[config.mk]
export PLATFORM = ihp-sg13g2
export DESIGN_NAME = alu_exec_stage
export DESIGN_NICKNAME = d
export VERILOG_FILES = /design/src/rtl/alu_pkg.sv /design/src/rtl/alu_core.sv /design/src/rtl/alu_exec_stage.sv
export SDC_FILE = /design/constraint.sdc
export NUM_CORES = 1
export LEC_CHECK = 0
export BUFFER_PORTS_ARGS = -buffer_cell sg13g2_buf_2
export CAP_MARGIN = 20
export CELL_PAD_IN_SITES_DETAIL_PLACEMENT = 0
export CELL_PAD_IN_SITES_GLOBAL_PLACEMENT = 2
export CORE_ASPECT_RATIO = 0.6
export CORE_MARGIN = 20
export CORE_UTILIZATION = 37
export DETAILED_ROUTE_END_ITERATION = 10
export PLACE_DENSITY = 0.91
export SYNTH_ARGS = -nofsm -noshare
export SYNTH_HDL_FRONTEND = slang
export SYNTH_SLANG_ARGS = --single-unit
[constraint.sdc]
create_clock -name clk -period 4.28 [get_ports clk]
set_clock_uncertainty 0.15 [all_clocks]
set_input_delay 0.856 -clock clk [delete_from_list [all_inputs] [get_ports clk]]
set_output_delay 0.856 -clock clk [all_outputs]
set_load 0.01 [all_outputs]
[src/rtl/alu_pkg.sv]
// Shared ALU definitions: ALUControl width and operation codes.
// Imported by both the ALU control decoder and the execute stage.
package alu_pkg;

  localparam int ALU_CTRL_W = 3;

  // Codes 100, 110 and 111 are undefined and are flagged as illegal by the ALU.
  typedef enum logic [ALU_CTRL_W-1:0] {
    ALU_ADD = 3'b000,
    ALU_SUB = 3'b001,
    ALU_AND = 3'b010,
    ALU_OR  = 3'b011,
    ALU_SLT = 3'b101
  } alu_op_e;

endpackage

[src/rtl/alu_core.sv]
// Purely combinational ALU: (alu_control, a, b) -> (result, zero, illegal).
// Optional macro ALU_EXEC_OVF_EN adds a signed overflow output for add/sub.
import alu_pkg::*;

module alu_core #(
  parameter int WIDTH = 32
) (
  input  logic [ALU_CTRL_W-1:0] alu_control,
  input  logic [WIDTH-1:0]      a,
  input  logic [WIDTH-1:0]      b,
  output logic [WIDTH-1:0]      result,
  output logic                  zero,
`ifdef ALU_EXEC_OVF_EN
  output logic                  overflow,
`endif
  output logic                  illegal
);

  logic [WIDTH-1:0] sum;
  logic [WIDTH-1:0] diff;
  logic             slt_lt;

  assign sum    = a + b;
  assign diff   = a - b;
  assign slt_lt = $signed(a) < $signed(b);
  assign zero   = (result == '0);

  // Select the operation result; undefined codes yield zero and raise illegal.
  always_comb begin
    result  = '0;
    illegal = 1'b0;
    case (alu_control)
      ALU_ADD: result = sum;
      ALU_SUB: result = diff;
      ALU_AND: result = a & b;
      ALU_OR:  result = a | b;
      ALU_SLT: result = {{(WIDTH-1){1'b0}}, slt_lt};
      default: begin
        result  = '0;
        illegal = 1'b1;
      end
    endcase
  end

`ifdef ALU_EXEC_OVF_EN
  // Signed overflow: add wraps when same-sign operands give a different-sign sum;
  // sub wraps when operand signs differ and the result sign departs from a.
  always_comb begin
    overflow = 1'b0;
    case (alu_control)
      ALU_ADD: overflow = (a[WIDTH-1] == b[WIDTH-1]) && (sum[WIDTH-1] != a[WIDTH-1]);
      ALU_SUB: overflow = (a[WIDTH-1] != b[WIDTH-1]) && (diff[WIDTH-1] != a[WIDTH-1]);
      default: overflow = 1'b0;
    endcase
  end
`endif

endmodule

[src/rtl/alu_exec_stage.sv]
// Execute stage: runs alu_core on accepted inputs and buffers results in an
// in-order circular FIFO behind valid/ready handshakes on both sides.
// Optional macro ALU_EXEC_OVF_EN adds a per-entry signed overflow output.
import alu_pkg::*;

module alu_exec_stage #(
  parameter int WIDTH = 32,
  parameter int DEPTH = 2
) (
  input  logic                  clk,
  input  logic                  rst,
  input  logic                  in_valid,
  output logic                  in_ready,
  input  logic [ALU_CTRL_W-1:0] alu_control,
  input  logic [WIDTH-1:0]      src_a,
  input  logic [WIDTH-1:0]      src_b,
  output logic                  out_valid,
  input  logic                  out_ready,
  output logic [WIDTH-1:0]      result,
  output logic                  zero,
`ifdef ALU_EXEC_OVF_EN
  output logic                  overflow,
`endif
  output logic                  illegal
);

  localparam int PTR_W = $clog2(DEPTH);
  localparam logic [PTR_W:0] FULL_COUNT = (PTR_W+1)'(DEPTH);

  logic [PTR_W-1:0] wr_ptr_q, wr_ptr_d;
  logic [PTR_W-1:0] rd_ptr_q, rd_ptr_d;
  logic [PTR_W:0]   count_q, count_d;

  logic [WIDTH-1:0] result_q [DEPTH];
  logic [WIDTH-1:0] result_d [DEPTH];
  logic [DEPTH-1:0] zero_q, zero_d;
  logic [DEPTH-1:0] illegal_q, illegal_d;

  logic [WIDTH-1:0] core_result;
  logic             core_zero;
  logic             core_illegal;
  logic             in_fire;
  logic             out_fire;

`ifdef ALU_EXEC_OVF_EN
  logic [DEPTH-1:0] ovf_q, ovf_d;
  logic             core_overflow;
`endif

  alu_core #(.WIDTH(WIDTH)) u_alu_core (
    .alu_control (alu_control),
    .a           (src_a),
    .b           (src_b),
    .result      (core_result),
    .zero        (core_zero),
`ifdef ALU_EXEC_OVF_EN
    .overflow    (core_overflow),
`endif
    .illegal     (core_illegal)
  );

  // Ready depends on registered occupancy only, so a full buffer never
  // accepts in the same cycle it drains.
  assign in_ready  = (count_q != FULL_COUNT);
  assign out_valid = (count_q != '0);
  assign in_fire   = in_valid & in_ready;
  assign out_fire  = out_valid & out_ready;

  // Next-state for pointers and occupancy; simultaneous push/pop keeps count.
  always_comb begin
    wr_ptr_d = wr_ptr_q;
    rd_ptr_d = rd_ptr_q;
    count_d  = count_q;
    if (in_fire)  wr_ptr_d = wr_ptr_q + PTR_W'(1);
    if (out_fire) rd_ptr_d = rd_ptr_q + PTR_W'(1);
    case ({in_fire, out_fire})
      2'b10:   count_d = count_q + (PTR_W+1)'(1);
      2'b01:   count_d = count_q - (PTR_W+1)'(1);
      default: count_d = count_q;
    endcase
  end

  // Entry write: the ALU output is captured into the tail slot on acceptance.
  always_comb begin
    result_d  = result_q;
    zero_d    = zero_q;
    illegal_d = illegal_q;
`ifdef ALU_EXEC_OVF_EN
    ovf_d     = ovf_q;
`endif
    if (in_fire) begin
      result_d[wr_ptr_q]  = core_result;
      zero_d[wr_ptr_q]    = core_zero;
      illegal_d[wr_ptr_q] = core_illegal;
`ifdef ALU_EXEC_OVF_EN
      ovf_d[wr_ptr_q]     = core_overflow;
`endif
    end
  end

  // Control state registers with synchronous reset; buffered entries are
  // discarded simply by clearing occupancy and pointers.
  always_ff @(posedge clk) begin
    if (rst) begin
      wr_ptr_q <= '0;
      rd_ptr_q <= '0;
      count_q  <= '0;
    end else begin
      wr_ptr_q <= wr_ptr_d;
      rd_ptr_q <= rd_ptr_d;
      count_q  <= count_d;
    end
  end

  // Entry storage needs no reset; stale contents are never visible when empty.
  always_ff @(posedge clk) begin
    result_q  <= result_d;
    zero_q    <= zero_d;
    illegal_q <= illegal_d;
`ifdef ALU_EXEC_OVF_EN
    ovf_q     <= ovf_d;
`endif
  end

  // Head outputs are forced to zero while the buffer is empty.
  always_comb begin
    result  = '0;
    zero    = 1'b0;
    illegal = 1'b0;
    if (out_valid) begin
      result  = result_q[rd_ptr_q];
      zero    = zero_q[rd_ptr_q];
      illegal = illegal_q[rd_ptr_q];
    end
  end

`ifdef ALU_EXEC_OVF_EN
  // Overflow is also held low during reset cycles.
  always_comb begin
    overflow = 1'b0;
    if (out_valid && !rst) overflow = ovf_q[rd_ptr_q];
  end
`endif

endmodule
==> results of run 1 <==
-- cell type report --
type / count / area [um2] / share of cell area (%)
inverters: 46 / 250.4 / 1.419
repair buffers: 230 / 1863 / 10.56
flip-flops and latches: 72 / 3527 / 19.99
clock buffers: 17 / 749.3 / 4.246
tie cells: 72 / 522.5 / 2.961
multi-input cells: 1124 / 10690 / 60.58
clock inverters: 8 / 43.55 / 0.2467
-- sequential cells by signal, summed over array words and instances, names as in the netlist --
register	cells
rd_ptr_q	1
zero_q	2
wr_ptr_q	1
result_q	64
count_q	2
illegal_q	2
-- cells in the mapped netlist, drive strengths merged --
library cell	instances	area [um2]
xnor2	26	377.4
nand2b	63	571.5
nor2	104	754.8
nor4	18	228.6
and2	21	190.5
tiehi	1	7.258
nand4	27	293.9
or4	4	58.06
o21ai	186	1687
xor2	16	232.2
nor3	52	471.7
a221oi	35	508.0
buf	135	1087
inv	46	250.4
mux2	18	326.6
nor2b	41	375.6
a21o	28	355.6
a22oi	21	227.8
and4	16	232.2
dfrbpq	72	3527
or2	25	226.8
nand3	38	344.7
or3	13	165.1
nand2	220	1600
and3	16	203.2
nand3b	7	88.91
a21oi	129	1170
-- metal layers --
layer   global-route usage, %  vias up  share of wire [%]
Metal5                      0        -              0.055
Metal4                      0        2                2.1
Metal3                  18.47      198                 54
Metal2                  18.65     4543                 43
Metal1                      -     5122                  -
-- path summary, 6_finish.rpt --
path                                    from      endpoint
worst max-delay path                src_b[0]     zero_q[1]
worst min-delay path            result_q[63]  result_q[63]
worst max register to register    count_q[0]  result_q[26]
worst min register to register  result_q[63]  result_q[63]
-- worst max-delay path, stage by stage --
cell and delay [ns]:
buf_2 0.10, nor2b_2 0.19, a221oi_1 0.13, and4_1 0.17, o21ai_1 0.21, nand4_1 0.41
and4_1 0.20, o21ai_1 0.21, mux2_1 0.21, a221oi_1 0.33, and4_1 0.25, and4_1 0.18
nand4_1 0.18, nor4_2 0.18, mux2_1 0.14
-- where the power goes --
part / switching, W / internal, W
combinational: 0.000405 / 0.000242
clock: 0.000245 / 0.000564
sequential: 0.0000402 / 0.00108
total: 0.000690 / 0.00188
-- stage by stage --
step | total power, W | hold WS, ns | std cells | area, um2 | setup WS (ns)
after CTS | 0.002577 | 0.1338 | 1569 | 17650 | 0.4212
after floorplan | 0.001565 | 0.1127 | 1449 | 16080 | 0.9265
final | 0.002575 | 0.1300 | 1569 | 17650 | 0.3559
after detailed placement | 0.001761 | 0.1255 | 1544 | 16860 | 0.1261
after global placement | 0.001752 | 0.1220 | 1544 | 16860 | 0.2517
after global routing | 0.002693 | 0.1436 | 1569 | 17650 | 0.2000
-- cell usage in the layout, fill, tap and decap left out --
| master | instances |
|---|---|
| a21o_1 | 28 |
| a21oi_1 | 129 |
| a221oi_1 | 35 |
| a22oi_1 | 21 |
| and2_1 | 21 |
| and3_1 | 14 |
| and3_2 | 2 |
| and4_1 | 16 |
| buf_1 | 123 |
| buf_16 | 16 |
| buf_2 | 107 |
| buf_8 | 1 |
| dfrbpq_1 | 72 |
| inv_1 | 54 |
| mux2_1 | 18 |
| nand2_1 | 219 |
| nand2_2 | 1 |
| nand2b_1 | 63 |
| nand3_1 | 38 |
| nand3b_1 | 7 |
| nand4_1 | 27 |
| nor2_1 | 104 |
| nor2b_1 | 40 |
| nor2b_2 | 1 |
| nor3_1 | 52 |
| nor4_1 | 15 |
| nor4_2 | 3 |
| o21ai_1 | 186 |
| or2_1 | 25 |
| or3_1 | 13 |
| or4_1 | 4 |
| tiehi | 72 |
| xnor2_1 | 26 |
| xor2_1 | 16 |
-- cells by family (layout without fill, tap and decap cells) --
group,after synthesis,after routing,share of synthesized area (%)
other,1,72,0.04663
AO/OA/AOI/OAI,399,399,25.38
XOR/XNOR,42,42,3.917
multiplexers,18,18,2.098
buffers and inverters,181,301,8.592
AND/OR/NAND/NOR,665,665,37.31
flip-flops,72,72,22.66
==> results.yml, run 1 <==
timing:
  max_freq_ghz: 0.2548
  fanout_violations: 1
  setup_violations: 0
  worst_pin_slew_ns: 0.5062
  tns_ns: 0
  relSlewSlack_pct: 79.81
  rsz0062_at_grt: "no"
  finalHoldViolCount: 0
  drv_slew: 0
  finalCriticalPeriod_ns: 3.924
  min_period_over_period_pct: 91.69
final_layout:
  fin_util_pct: 43.06
  nets: 1634
  nFillCells: 2730
  area_delta_synth_final_pct: 13.39
  layout-drive-gt1-share_pct: 8.349
  antenna_cells: 0
clock_network:
  cts_buffers: 17
  cts_tree: "done"
  htreeDepth: 4
  cts.sink_count: 72
  cts_hold_buffers: 0
  cts_resized: 0
  clk_pin_slew_ns: 0.03
  cts_setup_buffers: 0
  clock_latency_ns: 0.30
  ctsLongestPathBuffers: 2
  cts-root-buf: "buf_8"
global_route:
  grt_pass1_vias: 10070
  grt_pass1_wl_um: 66460
  antenna_found_initial: 0
  overflow: 0
  track_usage_pct: 9.305
  grt_max_degree: 17
routing:
  drt_iter0_drc: 567
  dr.pass1.iters: 6
  ant_nets: 0
  routed_wl_um: 43480
  vias: 9865
  dr_wl_metal3_um: 23650
  drt-metal2-wl_um: 18890
  routedWlPerCell_um: 27.71
  viasPerCell: 6.287
  route.detailed.drc: 0
  wl_metal4_um: 908
logic_synthesis:
  ys_seq_area_share_pct: 22.66
  syn_inst: 1378
  synth_cell_types: 34
  synth_area_um2: 15560
  avgSynthCellArea_um2: 11.29
  ys_ff_latch: 72
  yosys_warnings: 1
critical_path:
  critPathKind: "in -> reg"
  reg2regPathDepth: 9
  worstPathMaxFanout: 8
  cp-end-kind: "flop"
  worst_ep_required_time_ns: 4.30
  start_kind: "primary input"
  worst-endpoint-arrival_ns: 3.94
  rrSetupSlack_ns: 2.57
run:
  maxCapViolations: 0
placed_design:
  port-buffer-count: 106
  gp_congestion: 0.5045
  dp_hpwl_um: 36550
floorplanning:
  core-area_um2: 40990
  initial_core_util_pct: 37.97
  ios: 107
  die_h_um: 198.9
  nWellTaps: 0
  die_area_um2: 60610
  placementRows: 41
  die_w_um: 304.8
run_status:
  violations: "max-fanout violations"
  status: "finished, violations left"
min_path:
  hold_class: "reg -> reg"
  hold_depth: 2
power_and_ir_drop:
  leakage_nw: 1506
  vdd_drop_max_uv: 4436
  cellPowerDensity_nw_per_um2: 145.9
(Power assumes the default switching activity.)
==> run 2, diff against run 1 <==
- CTS_BUF_LIST: unset -> sg13g2_buf_4 sg13g2_buf_8
==> run 2 against run 1 <==
  * The flow still finishes with violations (max-fanout violations)
  * Total power down 12%
  * Critical path depth unchanged
  * Clock-buffer cell count unchanged
  * Combinational power barely moved
  * Non-clock buffer count did not move
  * Clock power down 39%
  * Highest routed layer unchanged
  * Utilization fell by 0.85 points
  * Largest power group unchanged
  * Design area is 2.0% lower
==> results.yml, run 2 (synthesized netlist as in run 1, its figures left out) <==
floorplanning:
  nWellTaps: 0
  ios: 107
  initial_core_util_pct: 37.97
  die_w_um: 304.8
  die_h_um: 198.9
  core-area_um2: 40990
  die_area_um2: 60610
  placementRows: 41
global_route:
  use_metal2_pct: 18.59
  antenna_found_initial: 0
  track_usage_pct: 9.282
  grt_pass1_vias: 10100
  metal4_usage_pct: 0
  grtUsagemetal3_pct: 18.44
  overflow: 0
  grt_pass1_wl_um: 66440
  grt_max_degree: 17
  top_usage_layer: "Metal2"
critical_path:
  worstPathMaxFanout: 8
  crit_chain: "buf_2 -> nor2b_2 -> a221oi_1 -> and4_1 -> o21ai_1 -> nand4_1 -> and4_1 -> o21ai_1 -> mux2_1 -> a221oi_1 -> and4_1 -> and4_1 -> nand4_1 -> nor4_2 -> mux2_1"
  cp-end-kind: "flop"
  rrSetupSlack_ns: 2.56
  r2r_end: "result_q[26]"
  reg2regPathDepth: 9
  start_kind: "primary input"
  cpMaxStageDelayCell: "nand4_1"
  crit-reg2reg-launch: "count_q[0]"
  worst-endpoint-arrival_ns: 3.94
  crit_top_cell: "and4_1"
  critical_path.max_stage_delay_ns: 0.41
  critPathKind: "in -> reg"
  worst_ep_required_time_ns: 4.23
timing:
  tns_ns: 0
  worst_pin_slew_ns: 0.5135
  relSlewSlack_pct: 79.52
  min_period_over_period_pct: 93.18
  finalHoldViolCount: 0
  setup_violations: 0
  finalCriticalPeriod_ns: 3.988
  fanout_violations: 1
  max_freq_ghz: 0.2507
  drv_slew: 0
  rsz0062_at_grt: "no"
  setup_slack_ns: 0.2918
min_path:
  hold_class: "reg -> reg"
  min_from: "result_q[48]"
  hold_depth: 2
  holdPathEnd: "result_q[48]"
power_and_ir_drop:
  cellPowerDensity_nw_per_um2: 130.5
  p_comb_share_pct: 28.7
  seq_power_share_pct: 49.4
  sw_frac_of_total_pct: 28.51
  total_power_w: 0.002257
  leakage_nw: 1519
  p_switching_w: 0.0006435
  vdd_drop_max_uv: 3624
  internal-power_w: 0.001612
  power.share.clock_pct: 21.9
final_layout:
  fin_util_pct: 42.21
  top_register: "result_q"
  layout_commonest_cell: "nand2_1"
  antenna_cells: 0
  layout-drive-gt1-share_pct: 8.349
  area_delta_synth_final_pct: 11.16
  nets: 1634
  largest_reg_flops: 64
  final_cell_mix: "219 x nand2_1, 186 x o21ai_1, 129 x a21oi_1, 123 x buf_1, 107 x buf_2"
placed_design:
  place_ws_ns: 0.1261
  port-buffer-count: 106
  dp_hpwl_um: 36550
  gp_congestion: 0.5045
run_status:
  violations: "max-fanout violations"
  status: "finished, violations left"
clock_network:
  cts_resized: 0
  cts_setup_buffers: 0
  clock_latency_ns: 0.22
  htreeDepth: 4
  cts_buffers: 17
  cts-root-buf: "buf_8"
  cts_hold_buffers: 0
  cts_tree: "done"
  clk_pin_slew_ns: 0.03
  ctsLongestPathBuffers: 2
  cts.sink_count: 72
routing:
  route.detailed.drc: 0
  dr.pass1.iters: 6
  drt_iter0_drc: 521
  drt-metal2-wl_um: 18880
  routedWlPerCell_um: 27.77
  viasPerCell: 6.326
  dr_wl_metal3_um: 23640
  vias: 9926
  wl_metal4_um: 961
  routed_wl_um: 43580
  ant_nets: 0
run:
  maxCapViolations: 0
-- run 2: changes by cell type in the layout (fill, tap and decap cells not counted) --
cell and change:
buf_16 -16, buf_8 +16
-- run 2: worst max-delay path: cells and delay by family --
family                 cells  cell delay, ns
AOI/OAI and AO/OA          4            0.90
buffers and inverters      1            0.10
and+or+nand+nor            8            1.74
muxes                      2            0.35
-- run 2: metrics by stage --
stage                     hold slack (ns)  std cells  area, um2
after floorplan                    0.1127       1449      16080
after global placement             0.1220       1544      16860
after detailed placement           0.1255       1544      16860
after CTS                          0.1342       1569      17300
after global routing               0.1438       1569      17300
final                              0.1322       1569      17300
-- run 2: layout make-up --
class / count / area [um2]
repair buffers: 230 / 1863
fillers: 2753 / 23690
tie cells: 72 / 522.5
clock inverters: 8 / 43.55
inverters: 46 / 250.4
clock buffers: 17 / 401.0
flip-flops and latches: 72 / 3527
multi-input cells: 1124 / 10690
-- run 2: worst max-delay path by stage --
| stage | slack [ns] | cells past startpoint | start | to |
|---|---|---|---|---|
| 5_1_grt | 0.15 | 15 | src_b[0] | zero_q[1] |
| 4_1_cts | 0.35 | 15 | src_b[0] | zero_q[1] |
| 6_report | 0.29 | 15 | src_b[0] | zero_q[1] |
| 3_3_place_gp | 0.25 | 16 | src_a[5] | zero_q[1] |
| 2_1_floorplan | 0.93 | 17 | src_b[4] | zero_q[0] |
| 3_5_place_dp | 0.13 | 15 | src_b[0] | zero_q[1] |
-- run 2: power by group through the flow --
stage / sequential (W) / clock (W) / combinational (W)
finish: 0.00112 / 0.000493 / 0.000648
global route: 0.00112 / 0.000528 / 0.000719
CTS: 0.00112 / 0.000499 / 0.000639
detailed placement: 0.00112 / 0 / 0.000637
global placement: 0.00112 / 0 / 0.000630
floorplan: 0.00111 / 0 / 0.000455
-- run 2: routing by layer --
layer / part of all wire (%) / vias up
Metal4: 2.2 / 10
Metal3: 54 / 214
Metal1: - / 5119
Metal5: 0.22 / -
Metal2: 43 / 4583
==> run 3, diff against run 2 <==
- CORE_MARGIN: 20 -> unset
- CORE_UTILIZATION: 37 -> 33
- PLACE_DENSITY: 0.91 -> 0.86
- clock period: 4.28 -> 3.3 ns (I/O delays scaled with it)
==> run 3 against run 2 <==
  * The flow finishes with violations (max-fanout violations, negative setup slack)
  * Sequential cell count unchanged
  * Utilization decreased by 1.1 points
  * Critical path type unchanged
  * Routed wire length rose by 6.7%
==> results.yml, run 3 (synthesized netlist as in run 1, its figures left out) <==
critical_path:
  r2r_end: "result_q[19]"
  critical_path.max_stage_delay_ns: 0.27
  cpMaxStageDelayCell: "a221oi_1"
  cp-end-kind: "flop"
  crit_top_cell: "o21ai_1"
  rrSetupSlack_ns: 1.61
  crit-reg2reg-launch: "count_q[0]"
  reg2regPathDepth: 9
  start_kind: "primary input"
  critPathKind: "in -> reg"
  crit_chain: "buf_2 -> buf_2 -> nor2b_1 -> o21ai_1 -> and4_2 -> o21ai_1 -> buf_1 -> nand2_2 -> o21ai_1 -> buf_1 -> nand3_1 -> mux2_1 -> a21o_1 -> a221oi_1 -> and4_1 -> nand4_1 -> nor4_2 -> mux2_1"
  worst-endpoint-arrival_ns: 3.26
  worstPathMaxFanout: 8
  worst_ep_required_time_ns: 3.26
clock_network:
  cts.sink_count: 72
  cts_tree: "done"
  ctsLongestPathBuffers: 2
  clk_pin_slew_ns: 0.03
  clock_latency_ns: 0.22
  cts_buffers: 17
  cts-root-buf: "buf_8"
  htreeDepth: 4
  cts_hold_buffers: 0
final_layout:
  design_area_um2: 19130
  fin_util_pct: 41.11
  largest_reg_flops: 64
  nets: 1859
  area_delta_synth_final_pct: 22.94
  layout_commonest_cell: "buf_1"
  antenna_cells: 0
  top_register: "result_q"
  layout-drive-gt1-share_pct: 10.26
  nFillCells: 3116
  fin_cells: 1794
  final_cell_mix: "307 x buf_1, 216 x nand2_1, 186 x o21ai_1, 142 x buf_2, 127 x a21oi_1"
floorplanning:
  initial_core_util_pct: 33.44
  placementRows: 44
  nWellTaps: 0
  core-area_um2: 46540
  die_h_um: 203.2
  ios: 107
  die_area_um2: 64090
  die_w_um: 315.4
routing:
  routedWlPerCell_um: 25.93
  drt_iter0_drc: 663
  routed_wl_um: 46520
  route.detailed.drc: 0
  drt-metal2-wl_um: 20030
  dr.pass1.iters: 5
  viasPerCell: 5.986
  vias: 10740
  wl_metal4_um: 1138
  ant_nets: 0
  dr_wl_metal3_um: 25130
timing:
  min_period_over_period_pct: 100.0
  fanout_violations: 1
  finalCriticalPeriod_ns: 3.301
  setup_slack_ns: -0.0008187
  tns_ns: -0.0008187
  finalHoldViolCount: 0
  max_freq_ghz: 0.3030
  relSlewSlack_pct: 82.41
  rsz0062_at_grt: "yes"
  worst_pin_slew_ns: 0.4411
  drv_slew: 0
  setup_violations: 1
global_route:
  overflow: 0
  grt_pass1_wl_um: 70940
  antenna_found_initial: 0
  grt_max_degree: 17
  grt_pass1_vias: 11020
  track_usage_pct: 9.321
placed_design:
  gp_congestion: 0.5150
  port-buffer-count: 106
  place_inst: 1741
  place_ws_ns: -0.3231
  dp_hpwl_um: 39340
  postPlaceCellArea_um2: 18380
run_status:
  violations: "max-fanout violations, negative setup slack"
  status: "finished, violations left"
power_and_ir_drop:
  leakage_nw: 1770
  vdd_drop_max_uv: 4027
  cellPowerDensity_nw_per_um2: 158.9
min_path:
  hold_class: "reg -> reg"
  min_from: "result_q[55]"
  holdPathEnd: "result_q[55]"
  hold_depth: 2
run:
  maxCapViolations: 0
## run 3: cell types whose count changed in the layout (fill, tap and decap cells not counted), sizes merged
cell / delta
buf: +225
## run 3: what timing repair did
item,CTS,global route
endpoints found under the hold margin,0,0
setup buffers,3,25
resized for setup,0,20
setup endpoints to repair,2,8
pin swaps,2,34
## run 3: per-layer routing
layer | GRT usage, % | share of wire (%) | up-vias
Metal1 | - | - | 5573
Metal2 | 18.09 | 43 | 4906
Metal3 | 18.82 | 54 | 247
Metal4 | 0.03316 | 2.4 | 13
Metal5 | 0.08109 | 0.49 | -
## run 3: cell type report
type | instances | area [um2] | area share (%)
inverters | 46 | 250.4 | 1.309
multi-input cells | 1124 | 10740 | 56.12
clock buffers | 17 | 401.0 | 2.096
clock inverters | 8 | 43.55 | 0.2276
tie cells | 72 | 522.5 | 2.731
repair buffers | 455 | 3652 | 19.09
flip-flops and latches | 72 | 3527 | 18.43
## run 3: worst max path at each step
stage	from	to	slack [ns]	cells after the start
6_report	src_b[2]	zero_q[0]	-0.0008	18
5_1_grt	src_b[0]	zero_q[0]	-0.16	22
4_1_cts	src_b[2]	zero_q[0]	0.003	19
3_5_place_dp	src_b[2]	zero_q[0]	-0.32	19
3_3_place_gp	src_b[2]	zero_q[1]	-0.29	19
2_1_floorplan	src_b[4]	zero_q[0]	0.14	17
## run 3: worst max-delay path: cells and delay by family
kind                   cells  cell delay (ns)
and+or+nand+nor            7             1.01
AOI/OAI and AO/OA          5             0.86
buffers and inverters      4             0.45
muxes                      2             0.29
## run 3: power by group
| part | internal, W | switching [W] | total, W |
|---|---|---|---|
| registers | 0.00140 | 0.0000526 | 0.00145 |
| logic | 0.000390 | 0.000563 | 0.000953 |
| clock network | 0.000382 | 0.000257 | 0.000640 |
| total | 0.00217 | 0.000872 | 0.00304 |
## run 3: stage by stage
step	hold WS (ns)	power, W
6_report	0.1304	0.003041
5_1_grt	0.1450	0.003198
4_1_cts	0.1343	0.003014
3_5_place_dp	0.1263	0.002375
3_3_place_gp	0.1215	0.002363
2_1_floorplan	0.1127	0.002030
